`config.mk`:
```
export PLATFORM = asap7
export DESIGN_NAME = control_unit
export DESIGN_NICKNAME = d
export VERILOG_FILES = /design/src/rtl/k_and_s_pkg.sv /design/src/rtl/control_unit.sv
export SDC_FILE = /design/constraint.sdc
export NUM_CORES = 1
export LEC_CHECK = 0
export CORE_ASPECT_RATIO = 1.75
export CORE_MARGIN = 1
export CORE_UTILIZATION = 45
export CORNER = BC
export CTS_CLUSTER_DIAMETER = 8
export DETAILED_ROUTE_END_ITERATION = 12
export DONT_BUFFER_PORTS = 1
export HOLD_SLACK_MARGIN = 6.0
export PLACE_DENSITY = 0.71
export SLEW_MARGIN = 40
export SYNTH_ARGS = -nofsm -noshare
export SYNTH_HDL_FRONTEND = slang
export SYNTH_SLANG_ARGS = --single-unit
```
`constraint.sdc`:
```
# times in ps, capacitances in fF
create_clock -name clk -period 280 [get_ports clk]
set_input_delay 42 -clock clk [delete_from_list [all_inputs] [get_ports clk]]
set_output_delay 42 -clock clk [all_outputs]
set_load 3 [all_outputs]
```
`src/rtl/k_and_s_pkg.sv`:
```
// Shared K&S processor types.
//   decoded_instruction_type : instruction class produced by the decoder in data_path.
//   Encodings 14 and 15 are unused and decode as illegal in control_unit.
package k_and_s_pkg;

    typedef enum logic [3:0] {
        I_NOP    = 4'd0,
        I_LOAD   = 4'd1,
        I_STORE  = 4'd2,
        I_MOVE   = 4'd3,
        I_ADD    = 4'd4,
        I_SUB    = 4'd5,
        I_AND    = 4'd6,
        I_OR     = 4'd7,
        I_BRANCH = 4'd8,
        I_BZERO  = 4'd9,
        I_BNZERO = 4'd10,
        I_BNEG   = 4'd11,
        I_BNNEG  = 4'd12,
        I_HALT   = 4'd13
    } decoded_instruction_type;

endpackage

```
`src/rtl/control_unit.sv`:
```
// control_unit: sequences the K&S data_path through fetch, decode, execute and PC update.
// Ports:
//   clk, rst                  clock and asynchronous active-high reset
//   decoded_instruction       instruction class from the IR decoder
//   zero_op, neg_op           datapath flags, valid the cycle after an ALU op
//   unsigned_overflow,
//   signed_overflow           datapath flags, only kept in the shadow register
//   branch, pc_enable         PC source select and PC load strobe
//   ir_enable                 instruction register load strobe
//   addr_sel                  1: ram_addr=PC, 0: ram_addr=mem_addr
//   c_sel                     1: bus_c=data_in, 0: bus_c=ALU
//   operation                 ALU op: 00 OR, 01 ADD, 10 SUB, 11 AND
//   write_reg_enable          register-file write strobe
//   flags_reg_enable          datapath flag-register load strobe
//   ram_write_enable          RAM write strobe
//   halt                      high while halted
//   illegal_instr             sticky unrecognised-decode indicator
//   retired_count             saturating retired-instruction count
module control_unit
    import k_and_s_pkg::*;
#(
    parameter int unsigned LOAD_WAIT = 1,
    parameter int unsigned CNT_W     = 16
) (
    input  logic                    clk,
    input  logic                    rst,
    input  decoded_instruction_type decoded_instruction,
    input  logic                    zero_op,
    input  logic                    neg_op,
    input  logic                    unsigned_overflow,
    input  logic                    signed_overflow,
    output logic                    branch,
    output logic                    pc_enable,
    output logic                    ir_enable,
    output logic                    addr_sel,
    output logic                    c_sel,
    output logic [1:0]              operation,
    output logic                    write_reg_enable,
    output logic                    flags_reg_enable,
    output logic                    ram_write_enable,
    output logic                    halt,
    output logic                    illegal_instr,
    output logic [CNT_W-1:0]        retired_count
);

    localparam int unsigned WAIT_W = (LOAD_WAIT > 1) ? $clog2(LOAD_WAIT) : 1;

    typedef enum logic [3:0] {
        S_FETCH, S_DECODE, S_LOAD_WAIT, S_LOAD_WB, S_STORE,
        S_EXEC, S_NEXT, S_JUMP, S_HALT
    } state_t;

    state_t              state_q, state_d;
    logic [1:0]          op_q, op_d;
    logic                flag_op_q, flag_op_d;
    logic                pend_q, pend_d;
    logic [WAIT_W-1:0]   wait_q, wait_d;
    logic                z_q, n_q, uo_q, so_q;
    logic                z_d, n_d, uo_d, so_d;
    logic                illegal_d;
    logic [CNT_W-1:0]    ret_d;

    logic                branch_d, pc_enable_d, ir_enable_d, addr_sel_d, c_sel_d;
    logic [1:0]          operation_d;
    logic                write_reg_enable_d, flags_reg_enable_d, ram_write_enable_d, halt_d;

    // Overflow shadows are architectural state with no consumer in this block yet.
    logic unused_ovf;
    assign unused_ovf = &{1'b0, uo_q, so_q};

    // State register.
    always_ff @(posedge clk or posedge rst) begin
        if (rst) state_q <= S_FETCH;
        else     state_q <= state_d;
    end

    // Next-state, bookkeeping and output decode of the next state (outputs are registered).
    always_comb begin
        state_d   = state_q;
        op_d      = op_q;
        flag_op_d = flag_op_q;
        pend_d    = pend_q;
        wait_d    = wait_q;
        z_d       = z_q;
        n_d       = n_q;
        uo_d      = uo_q;
        so_d      = so_q;
        illegal_d = illegal_q_int();
        ret_d     = retired_count;

        unique case (state_q)
            S_FETCH:  state_d = S_DECODE;
            S_DECODE: begin
                case (decoded_instruction)
                    I_NOP:    state_d = S_NEXT;
                    I_LOAD: begin
                        state_d = S_LOAD_WAIT;
                        wait_d  = WAIT_W'(LOAD_WAIT - 1);
                    end
                    I_STORE:  state_d = S_STORE;
                    I_MOVE:   begin state_d = S_EXEC; op_d = 2'b00; flag_op_d = 1'b0; end
                    I_ADD:    begin state_d = S_EXEC; op_d = 2'b01; flag_op_d = 1'b1; end
                    I_SUB:    begin state_d = S_EXEC; op_d = 2'b10; flag_op_d = 1'b1; end
                    I_AND:    begin state_d = S_EXEC; op_d = 2'b11; flag_op_d = 1'b1; end
                    I_OR:     begin state_d = S_EXEC; op_d = 2'b00; flag_op_d = 1'b1; end
                    I_BRANCH: state_d = S_JUMP;
                    I_BZERO:  state_d = z_q  ? S_JUMP : S_NEXT;
                    I_BNZERO: state_d = !z_q ? S_JUMP : S_NEXT;
                    I_BNEG:   state_d = n_q  ? S_JUMP : S_NEXT;
                    I_BNNEG:  state_d = !n_q ? S_JUMP : S_NEXT;
                    I_HALT:   state_d = S_HALT;
                    default: begin
                        state_d   = S_HALT;
                        illegal_d = 1'b1;
                    end
                endcase
            end
            S_LOAD_WAIT: begin
                if (wait_q == '0) state_d = S_LOAD_WB;
                else              wait_d  = wait_q - WAIT_W'(1);
            end
            S_LOAD_WB: state_d = S_NEXT;
            S_STORE:   state_d = S_NEXT;
            S_EXEC: begin
                state_d = S_NEXT;
                pend_d  = flag_op_q;
            end
            S_NEXT: begin
                state_d = S_FETCH;
                // Flags from the preceding ALU op are valid now; data_path drops them next cycle.
                if (pend_q) begin
                    z_d    = zero_op;
                    n_d    = neg_op;
                    uo_d   = unsigned_overflow;
                    so_d   = signed_overflow;
                    pend_d = 1'b0;
                end
                if (retired_count != '1) ret_d = retired_count + CNT_W'(1);
            end
            S_JUMP: begin
                state_d = S_FETCH;
                if (retired_count != '1) ret_d = retired_count + CNT_W'(1);
            end
            S_HALT:  state_d = S_HALT;
            default: state_d = S_FETCH;
        endcase

        branch_d           = 1'b0;
        pc_enable_d        = 1'b0;
        ir_enable_d        = 1'b0;
        addr_sel_d         = 1'b1;
        c_sel_d            = 1'b0;
        operation_d        = 2'b00;
        write_reg_enable_d = 1'b0;
        flags_reg_enable_d = 1'b0;
        ram_write_enable_d = 1'b0;
        halt_d             = 1'b0;

        case (state_d)
            S_FETCH:     ir_enable_d = 1'b1;
            S_LOAD_WAIT: addr_sel_d  = 1'b0;
            S_LOAD_WB: begin
                addr_sel_d         = 1'b0;
                c_sel_d            = 1'b1;
                write_reg_enable_d = 1'b1;
            end
            S_STORE: begin
                addr_sel_d         = 1'b0;
                ram_write_enable_d = 1'b1;
            end
            S_EXEC: begin
                write_reg_enable_d = 1'b1;
                operation_d        = op_d;
                flags_reg_enable_d = flag_op_d;
            end
            S_NEXT:  pc_enable_d = 1'b1;
            S_JUMP: begin
                pc_enable_d = 1'b1;
                branch_d    = 1'b1;
            end
            S_HALT:  halt_d = 1'b1;
            default: ;
        endcase
    end

    function automatic logic illegal_q_int();
        return illegal_instr;
    endfunction

    // Datapath bookkeeping and registered outputs; reset shows FETCH strobes.
    always_ff @(posedge clk or posedge rst) begin
        if (rst) begin
            op_q             <= 2'b00;
            flag_op_q        <= 1'b0;
            pend_q           <= 1'b0;
            wait_q           <= '0;
            z_q              <= 1'b0;
            n_q              <= 1'b0;
            uo_q             <= 1'b0;
            so_q             <= 1'b0;
            illegal_instr    <= 1'b0;
            retired_count    <= '0;
            branch           <= 1'b0;
            pc_enable        <= 1'b0;
            ir_enable        <= 1'b1;
            addr_sel         <= 1'b1;
            c_sel            <= 1'b0;
            operation        <= 2'b00;
            write_reg_enable <= 1'b0;
            flags_reg_enable <= 1'b0;
            ram_write_enable <= 1'b0;
            halt             <= 1'b0;
        end else begin
            op_q             <= op_d;
            flag_op_q        <= flag_op_d;
            pend_q           <= pend_d;
            wait_q           <= wait_d;
            z_q              <= z_d;
            n_q              <= n_d;
            uo_q             <= uo_d;
            so_q             <= so_d;
            illegal_instr    <= illegal_d;
            retired_count    <= ret_d;
            branch           <= branch_d;
            pc_enable        <= pc_enable_d;
            ir_enable        <= ir_enable_d;
            addr_sel         <= addr_sel_d;
            c_sel            <= c_sel_d;
            operation        <= operation_d;
            write_reg_enable <= write_reg_enable_d;
            flags_reg_enable <= flags_reg_enable_d;
            ram_write_enable <= ram_write_enable_d;
            halt             <= halt_d;
        end
    end

endmodule

```
* After elaboration in Yosys (flattened, before gate mapping)
Cells that the tools add are included.
** Storage, ports and cells
- Logic and storage cells :: 95
- Bits of input ports :: 10
- Output and inout bits :: 28
- Flip-flop bits (word level) :: 39
** Operators by class
- Add/subtract/negate cells :: 2
- Muxes and demuxes :: 25
- Equal/unequal tests :: 30
- Bitwise logic cells :: 1
- Reductions and logical operators :: 18
** Operator list (count)
- == test 4 x 3 -> 1 bit (second input constant) :: 12
- case mux 4 bit (9 select lines) :: 1
- == test 4 bit (second input constant) :: 8
- == test 4 x 2 -> 1 bit (second input constant) :: 6
- case mux 4 bit (5 select lines) :: 1
- adder 16 x 1 -> 16 bit (second input constant) :: 1
- 2-to-1 mux 1 bit :: 16
- inequality test 16 bit (second input constant) :: 1
- OR reduction 14 bit :: 1
- logical NOT 4 bit :: 3
- == test 4 x 1 -> 1 bit (second input constant) :: 2
- case mux 2 bit (4 select lines) :: 1
- AND reduction 2 bit :: 4
- OR reduction 2 bit :: 4
- case mux 1 bit (2 select lines) :: 3
- OR reduction 3 bit :: 2
- OR reduction 5 bit :: 1
- 2-to-1 mux 2 bit :: 2
- 2-to-1 mux 4 bit :: 1
- nonzero test 2 bit :: 2
- OR reduction 4 bit :: 1
- inequality test 2 bit (second input constant) :: 1
- NOT 1 bit :: 1
- subtractor 1 bit (second input constant) :: 1

* Depth between registers and ports, before layout
Gate-level depths: netlist of run 1.
- Word-level depth :: 7
- Gate-level depth with buffers :: 7

* Least setup slack after synthesis of run 1
Ideal clock, no wire load.
- Kind :: register to register
- Start :: register retired_count[2]
- End :: register retired_count[6]
- Setup time :: 14.7 ps
- Setup slack :: 61.1 ps
- Data required time :: 265.3 ps
- Data arrival time :: 204.2 ps
- Period minus slack after synthesis :: 218.9 ps
- Stages on the path, launching flop included :: 8
- Cell sequence :: DFFASRHQNx1 > OR5x1 > OR4x1 > BUFx6f > NOR2x2 > BUFx4f > OR4x1 > XNOR2x2
** On the way
- Longest elaborated chain between the ends :: 2
- Elaborated cells on any way between the ends :: 3
- Those cells by class :: add/sub: 1; eq/ne: 1; reduce/logical: 1
** RTL lines
- start: declaration :: RTL line control_unit.sv:43 : output logic [CNT_W-1:0] retired_count
- start signal: assignment :: RTL line control_unit.sv:223 : retired_count <= ret_d;
- parallel branches: the longest is 2 deep, another holds adder 16 x 1 -> 16 bit
Parallel ways; which one is timed is not known.
A chain may end at the register's enable or synchronous reset.

* Worst setup path after layout of run 1
- Start :: register retired_count[2]
- End :: register retired_count[13]
The elaborated chain is that of the path after synthesis.

==> results of run 1 <==
## layer usage
metal  track usage  share of wire  vias up
M7               0              0        -
M5          0.0320          0.055        0
M3           0.139           0.56       81
M4          0.0259          0.084       23
M2           0.101           0.30      921
M6               0              0        0
M1               -              -      646
## final timing paths
path	startpoint	endpoint	slack (ps)
max	retired_count[2]$_DFFE_PP0P_	retired_count[13]$_DFFE_PP0P_	34
min	decoded_instruction[2]	operation[1]$_DFF_PP0_	11
max reg2reg	retired_count[2]$_DFFE_PP0P_	retired_count[13]$_DFFE_PP0P_	34
min reg2reg	retired_count[15]$_DFFE_PP0P_	retired_count[15]$_DFFE_PP0P_	42
max in group asynchronous	rst	state_q[1]$_DFF_PP0_	196
min in group asynchronous	rst	branch$_DFF_PP0_	16
## power groups by stage
stage                     sequential (W)  clock (W)  combinational [W]
final                           0.000284   0.000121           0.000298
after global routing            0.000289   0.000129           0.000315
after CTS                       0.000285   0.000123           0.000301
after detailed placement        0.000290          0           0.000298
after global placement          0.000289          0           0.000296
after floorplan                 0.000271          0           0.000303
## worst max-delay path, stage by stage, from the launching register on
cell and delay (ps):
DFFASRHQNx1 56, OR5x1 44, OR4x1 50, NOR2x2 32, OR5x1 28, XNOR2x2 22
## cell type report
cell class	instances	area, µm²
Timing Repair Buffer	8	0.612
Tie cell	35	1.53
Clock buffer	8	0.787
Inverter	39	1.71
Sequential cell	35	13.3
Multi-Input combinational cell	102	11.2
Tap cell	74	2.16
Fill cell	338	27.0
## per-stage QoR
step,hold WS (ps),instances,worst slack (ps),util
global placement,38.5,287,37.8,0.515
detailed placement,38.8,287,37.8,0.515
finish,10.6,301,34.2,0.536
global route,7.92,301,27.7,0.536
floorplan,37.9,221,61.1,-
CTS,6.45,300,33.9,0.535
## logic make-up (layout without fill, tap and decap cells)
logic type / Yosys count / in the layout / synth area share
simple gates: 58 / 58 / 0.205
xor+xnor: 11 / 11 / 0.0663
flops: 35 / 35 / 0.491
compound gates: 33 / 33 / 0.142
buf+inv: 49 / 55 / 0.0944
other cells: 1 / 35 / 0.00162
## placed cells by master (no fill, tap or decap), types with 6 or more instances in the layout
| master | n |
|---|---|
| DFFASRHQNx1 | 35 |
| NAND2x1 | 8 |
| BUFx2 | 12 |
| OR4x1 | 6 |
| OR5x1 | 6 |
| AO21x1 | 9 |
| AND2x2 | 9 |
| OA21x2 | 10 |
| INVx1 | 39 |
| OR3x1 | 9 |
| XNOR2x2 | 8 |
| TIEHIx1 | 35 |
## repair_timing
action / in CTS / in global routing
hold buffers: 5 / 1
endpoints found under the hold margin: 4 / 1
setup buffers: 0 / 0
==> results.yml, run 1 <==
die:
  die_area_um2: 96.3
  die_w_um: 7.86
  start_util: 0.464
  num_io_pins: 38
  rows: 37
  die_y_um: 12.3
  coreArea_um2: 58.3
run_status:
  status: "finished, final reports clean"
sta:
  period_needed_ps: 246
  max_freq_ghz: 4.07
  setup_violations: 0
  period_share: 0.878
  finalSetupTns_ps: 0
  slew_viol_final: 0
  slew-limit-headroom: 0.629
  tightest_slew_ps: 119
  rsz0062_at_grt: "no"
  hold_viol: 0
  fin_skew_ps: 3.20
place:
  place_congestion: 0.521
  hpwlAfterDp_um: 346
  port_buffers: 0
  place_area_um2: 30.0
pwr:
  p_seq_frac: 0.404
  comb_power_share: 0.424
  p_int_w: 0.000430
  p_switching_w: 0.000273
  pwr-share-clk: 0.172
  leakage_nw: 13.2
  p_per_area_mw_per_mm2: 22500
  finalPower_w: 0.000703
  irDropWorstVdd_mv: 10.3
  power_switching_share: 0.389
logic_synthesis:
  synth_commonest_cells: "39 x INVx1, 35 x DFFASRHQNx1, 10 x OA21x2"
  yosys-top-cells-area: "DFFASRHQNx1 49%, INVx1 6.3%, XNOR2x2 4.7%"
  ys_types: 32
  netlist_area_um2: 27.0
  yosys_warnings: 1
  synthArstFlopShare: 1.00
  yosys.area.top_type: "DFFASRHQNx1"
  synth.yosys.seq_area_share: 0.491
  netlist.area_leader.share: 0.491
  synthFlopType: "DFFASRHQNx1"
  yosysMostFrequentCell: "INVx1"
  ys_seq_elements: 35
  synthCells: 187
  syn_avg_cell_area_um2: 0.145
cells_and_area:
  largestRegisters: "retired_count: 16 flops, state_q: 3 flops, operation: 2 flops"
  top_register: "retired_count"
  n_antenna_cell: 0
  largest_reg_flops: 16
  fin_area_um2: 31.2
  drive_gt1_frac: 0.251
  areaGrowthSynthToFinish_pct: 15.5
  layout.nets: 236
critical_path:
  startpoint_type: "register"
  crit_arrival_ps: 271
  cp_max_fo: 15
  critical_path_class: "register to register"
  crit_path_end_kind: "register"
  reg2reg_depth: 5
  required_ps: 305
drt:
  drtAntennaViolNets: 0
  wl_m4_um: 37
  vias_per_cell: 5.55
  wl_per_cell_um: 1.46
  wl_m3_um: 246
  drt_first_pass_iters: 3
  drt_wl_total_um: 440
  m2Wirelength_um: 131
  drcViolationCount: 0
  drtIter0Drc: 13
  route.vias.total: 1671
clock_tree:
  clock_latency_ps: 38
  cts_tree: "built"
  ctsResizeCount: 0
  numCtsBuffers: 5
  clockRootBuffer: "BUFx2"
  htreeDepth: 2
  clk_pin_slew_worst_paths_ps: 23
  cts_buffer_depth: 2
  clock-sinks: 35
global_routing:
  grt_max_degree: 20
  grt_pass1_wl_um: 725
  grt_pass1_vias: 1619
  grt_usage: 0.0613
  grt_overflow: 0
flow_run:
  maxCapViolations: 0
hold_path:
  hold_path.class: "input port to register"
  min_path_cells: 2
Note: power is estimated with default switching activity, not from simulation.
==> run 2, diff against run 1 <==
--- a/config.mk
+++ b/config.mk
@@ -7,13 +7,13 @@
 export LEC_CHECK = 0
 export CORE_ASPECT_RATIO = 1.75
 export CORE_MARGIN = 1
-export CORE_UTILIZATION = 45
+export CORE_UTILIZATION = 62
 export CORNER = BC
 export CTS_CLUSTER_DIAMETER = 8
 export DETAILED_ROUTE_END_ITERATION = 12
 export DONT_BUFFER_PORTS = 1
 export HOLD_SLACK_MARGIN = 6.0
-export PLACE_DENSITY = 0.71
+export PLACE_DENSITY = 0.89
 export SLEW_MARGIN = 40
 export SYNTH_ARGS = -nofsm -noshare
 export SYNTH_HDL_FRONTEND = slang
==> run 2 against run 1 <==
  * Critical path depth unchanged
  * Count of clock-buffer cells in the layout did not move
  * Clock skew rose by 0.39 ps
==> results.yml, run 2 (synthesis results as in run 1) <==
sta:
  max_freq_ghz: 4.05
  hold_viol: 0
  setup_ws_ps: 33.2
  finalSetupTns_ps: 0
  rsz0062_at_grt: "no"
  period_share: 0.881
  period_needed_ps: 247
  tightest_slew_ps: 74.4
  slew-limit-headroom: 0.767
  slew_viol_final: 0
  setup_violations: 0
  fin_skew_ps: 3.59
drt:
  route.vias.total: 1731
  drtIter0Drc: 79
  drt_first_pass_iters: 3
  wl_per_cell_um: 1.46
  drt_wl_total_um: 425
  drtAntennaViolNets: 0
  drcViolationCount: 0
  vias_per_cell: 5.95
pwr:
  p_seq_frac: 0.383
  power_switching_share: 0.373
  finalPower_w: 0.000742
  pwr-share-clk: 0.213
  p_int_w: 0.000465
  p_per_area_mw_per_mm2: 23800
  p_switching_w: 0.000277
  leakage_nw: 13.6
  irDropWorstVdd_mv: 9.12
  comb_power_share: 0.403
cells_and_area:
  n_antenna_cell: 0
  areaGrowthSynthToFinish_pct: 15.5
  fin_cells: 291
  largest_reg_flops: 16
  multi_input_area_um2: 11.2
  final_common_cell: "INVx1"
  top_register: "retired_count"
  final_cell_mix: "39 x INVx1, 35 x DFFASRHQNx1, 35 x TIEHIx1"
  largestRegisters: "retired_count: 16 flops, state_q: 3 flops, operation: 2 flops"
  seq_area_um2: 13.3
  drive_gt1_frac: 0.251
  nFillCells: 230
  final_util: 0.735
  layout.nets: 236
die:
  rows: 32
  start_util: 0.637
  coreArea_um2: 42.5
  num_io_pins: 38
  die_w_um: 6.99
  die_area_um2: 75.0
  die_y_um: 10.7
global_routing:
  grt_usage: 0.0733
  grt_max_degree: 33
  grt_pass1_wl_um: 711
  grt_overflow: 0
  grt_pass1_vias: 1675
critical_path:
  startpoint_type: "register"
  crit_arrival_ps: 271
  critical_path_class: "register to register"
  cp_max_fo: 15
  required_ps: 305
  crit_path_end_kind: "register"
hold_path:
  hold_path.class: "input port to register"
place:
  hpwlAfterDp_um: 330
  port_buffers: 0
  place_congestion: 0.514
  placed_cells: 277
  place_ws_ps: 38.0
clock_tree:
  clk_pin_slew_worst_paths_ps: 23
  htreeDepth: 2
  clockRootBuffer: "BUFx2"
  cts_setup_buffers: 0
  numCtsBuffers: 5
  cts_tree: "built"
  clock-sinks: 35
  clock_latency_ps: 38
  cts_buffer_depth: 2
run_status:
  status: "finished, final reports clean"
flow_run:
  maxCapViolations: 0
==> run 2: final timing paths <==
kind	from	endpoint	slack, ps	depth (start not counted)
max in group asynchronous	rst	retired_count[5]$_DFFE_PP0P_	231	3
max reg2reg	retired_count[2]$_DFFE_PP0P_	retired_count[13]$_DFFE_PP0P_	33	5
min in group asynchronous	rst	ram_write_enable$_DFF_PP0_	12	3
min	decoded_instruction[2]	flags_reg_enable$_DFF_PP0_	8	2
min reg2reg	pend_q$_DFFE_PP0P_	pend_q$_DFFE_PP0P_	41	1
max	retired_count[2]$_DFFE_PP0P_	retired_count[13]$_DFFE_PP0P_	33	5
==> run 2: timing repair <==
| action | 4_1_cts | 5_1_grt |
|---|---|---|
| endpoints found under the hold margin | 7 | 0 |
| hold buffers | 6 | 0 |
| gates resized for setup | 0 | 0 |
==> run 2: power by group through the flow <==
stage          sequential, W  clock (W)  combinational, W
6_report            0.000285   0.000158          0.000299
3_5_place_dp        0.000290          0          0.000298
5_1_grt             0.000290   0.000165          0.000314
3_3_place_gp        0.000288          0          0.000295
4_1_cts             0.000285   0.000159          0.000301
2_1_floorplan       0.000271          0          0.000303
==> run 2: cell type report <==
cell class / instances / area share
clock buffer: 8 / 0.0341
inverter: 39 / 0.0546
multi-input combinational: 102 / 0.358
sequential: 35 / 0.425
tap: 64 / 0.0598
tie: 35 / 0.0490
timing repair buffer: 8 / 0.0196
==> run 2: worst max-delay path: stages (launching register included) <==
cell and delay (ps):
DFFASRHQNx1 56, OR5x1 44, OR4x1 49, NOR2x2 32, OR5x1 28, XNOR2x2 22
==> run 2: routing by layer <==
layer | up-vias | GRT usage | wire, µm
M1 | 646 | - | -
M2 | 956 | 0.127 | 119
M3 | 100 | 0.168 | 245
M4 | 29 | 0.0264 | 36
M5 | 0 | 0.0341 | 24
M6 | 0 | 0 | 0
M7 | - | 0 | 0
==> run 2: metrics by stage <==
step	hold slack (ps)	area, µm²
detailed placement	38.6	29.7
floorplan	37.9	28.5
global route	6.43	31.2
finish	7.93	31.2
CTS	7.51	31.2
global placement	37.6	29.7
==> run 3, diff against run 2 <==
--- a/config.mk
+++ b/config.mk
@@ -7,13 +7,13 @@
 export LEC_CHECK = 0
 export CORE_ASPECT_RATIO = 1.75
 export CORE_MARGIN = 1
-export CORE_UTILIZATION = 62
+export CORE_UTILIZATION = 67
 export CORNER = BC
 export CTS_CLUSTER_DIAMETER = 8
 export DETAILED_ROUTE_END_ITERATION = 12
 export DONT_BUFFER_PORTS = 1
 export HOLD_SLACK_MARGIN = 6.0
-export PLACE_DENSITY = 0.89
+export PLACE_DENSITY = 0.95
 export SLEW_MARGIN = 40
 export SYNTH_ARGS = -nofsm -noshare
 export SYNTH_HDL_FRONTEND = slang
==> constraint.sdc (replaced) <==
# times in ps, capacitances in fF
create_clock -name clk -period 290 [get_ports clk]
set_input_delay 43.5 -clock clk [delete_from_list [all_inputs] [get_ports clk]]
set_output_delay 43.5 -clock clk [all_outputs]
set_load 3 [all_outputs]
==> run 3 against run 2 <==
  * Die area down 5.7%
  * Worst setup slack improved by 8.8 ps
  * Hold slack better by 1.1 ps
  * First-iteration DRC count fell by 47%
  * Critical endpoint unchanged
  * Count of clock-buffer cells in the layout stayed put
  * Highest routed layer unchanged
  * Wire length grew 1.6%
  * Clock power is 28% lower
  * Critical path depth did not move
==> results.yml, run 3 (synthesis results as in run 1) <==
clock_tree:
  clk_pin_slew_worst_paths_ps: 23
  cts_buffer_depth: 2
  clockRootBuffer: "BUFx2"
  clock_latency_ps: 38
  numCtsBuffers: 5
  cts_tree: "built"
  clock-sinks: 35
  cts_setup_buffers: 0
  ctsResizeCount: 0
  htreeDepth: 2
  cts_hold_buf: 6
sta:
  hold_viol: 0
  slew_viol_final: 0
  rsz0062_at_grt: "no"
  period_needed_ps: 248
  period_share: 0.855
  tightest_slew_ps: 71.1
  setup_violations: 0
  setup_ws_ps: 42.1
  max_freq_ghz: 4.03
  fin_skew_ps: 3.68
  slew-limit-headroom: 0.778
  finalSetupTns_ps: 0
run_status:
  status: "finished, final reports clean"
hold_path:
  hold_path.class: "input port to register"
  hp-start: "decoded_instruction[2]"
cells_and_area:
  top_register: "retired_count"
  largest_reg_flops: 16
  areaGrowthSynthToFinish_pct: 13.8
  final_util: 0.799
  drive_gt1_frac: 0.251
  final_common_cell: "INVx1"
  n_antenna_cell: 0
  nFillCells: 184
  layout.nets: 236
  final_cell_mix: "39 x INVx1, 35 x DFFASRHQNx1, 35 x TIEHIx1"
  largestRegisters: "retired_count: 16 flops, state_q: 3 flops, operation: 2 flops"
critical_path:
  startpoint: "retired_count[2]$_DFFE_PP0P_"
  r2r_start: "retired_count[2]$_DFFE_PP0P_"
  startpoint_type: "register"
  cp_slowest_cell: "DFFASRHQNx1"
  required_ps: 314
  crit_path_end_kind: "register"
  crit_top_cell: "OR5x1"
  critical_path_class: "register to register"
  cp_max_fo: 15
  cpPeakStageDelay_ps: 56
  crit_path_cell_trace: "OR5x1, OR4x1, NOR2x2, OR5x1, XNOR2x2"
  crit_arrival_ps: 272
drt:
  drt_wl_total_um: 432
  drtIter0Drc: 42
  drcViolationCount: 0
  drt_first_pass_iters: 2
  route.vias.total: 1722
  vias_per_cell: 6.00
  wl_per_cell_um: 1.51
  drtAntennaViolNets: 0
die:
  die_y_um: 10.4
  die_area_um2: 70.7
  coreArea_um2: 38.5
  start_util: 0.702
  die_w_um: 6.80
  num_io_pins: 38
  rows: 30
place:
  hpwlAfterDp_um: 335
  place_congestion: 0.548
  port_buffers: 0
  place_ws_ps: 48.9
global_routing:
  grt_pass1_wl_um: 721
  grt_usage: 0.0806
  grt_overflow: 0
  grt_max_degree: 33
  grt_pass1_vias: 1684
pwr:
  irDropWorstVdd_mv: 8.64
  finalPower_w: 0.000679
  leakage_nw: 13.2
  p_per_area_mw_per_mm2: 22100
flow_run:
  maxCapViolations: 0
-- run 3: per-layer routing --
| layer | global-route usage | wire, µm |
|---|---|---|
| M7 | 0 | 0 |
| M6 | 0 | 0 |
| M5 | 0.0385 | 24 |
| M4 | 0.0306 | 41 |
| M3 | 0.179 | 246 |
| M2 | 0.141 | 120 |
-- run 3: through the flow --
stage / instances / area [µm²] / hold WS [ps]
after global placement: 272 / 29.5 / 39.1
final: 287 / 30.8 / 9.07
after CTS: 286 / 30.7 / 6.13
after global routing: 287 / 30.8 / 7.63
after detailed placement: 272 / 29.5 / 39.6
after floorplan: 221 / 28.5 / 37.9
-- run 3: worst max-delay path, delay by kind of cell, from the launching register on --
family,cells,cell delay [ps]
flops,1,56
simple gates,4,153
xor+xnor,1,22
-- run 3: area by class of cell --
type / instances / area (µm²) / area share
clock buffer: 8 / 0.744 / 0.0242
timing repair buffer: 8 / 0.598 / 0.0194
tie: 35 / 1.53 / 0.0498
sequential: 35 / 13.3 / 0.431
inverter: 39 / 1.71 / 0.0555
tap: 60 / 1.75 / 0.0569
multi-input combinational: 102 / 11.2 / 0.363
-- run 3: path summary, 6_finish.rpt --
check / end / slack (ps) / cells after the start
worst max register to register: retired_count[13]$_DFFE_PP0P_ / 42 / 5
worst max-delay path: retired_count[13]$_DFFE_PP0P_ / 42 / 5
worst min register to register: retired_count[15]$_DFFE_PP0P_ / 41 / 1
min in group asynchronous: addr_sel$_DFF_PP1_ / 18 / 3
worst min-delay path: flags_reg_enable$_DFF_PP0_ / 9 / 2
max in group asynchronous: retired_count[13]$_DFFE_PP0P_ / 216 / 4
-- run 3: power by group --
part | internal (W) | leakage [nW] | switching [W]
Combinational | 0.000133 | 8.82 | 0.000158
Clock | 0.0000551 | 0.533 | 0.0000581
Sequential | 0.000223 | 3.80 | 0.0000522
Total | 0.000411 | 13.2 | 0.000268
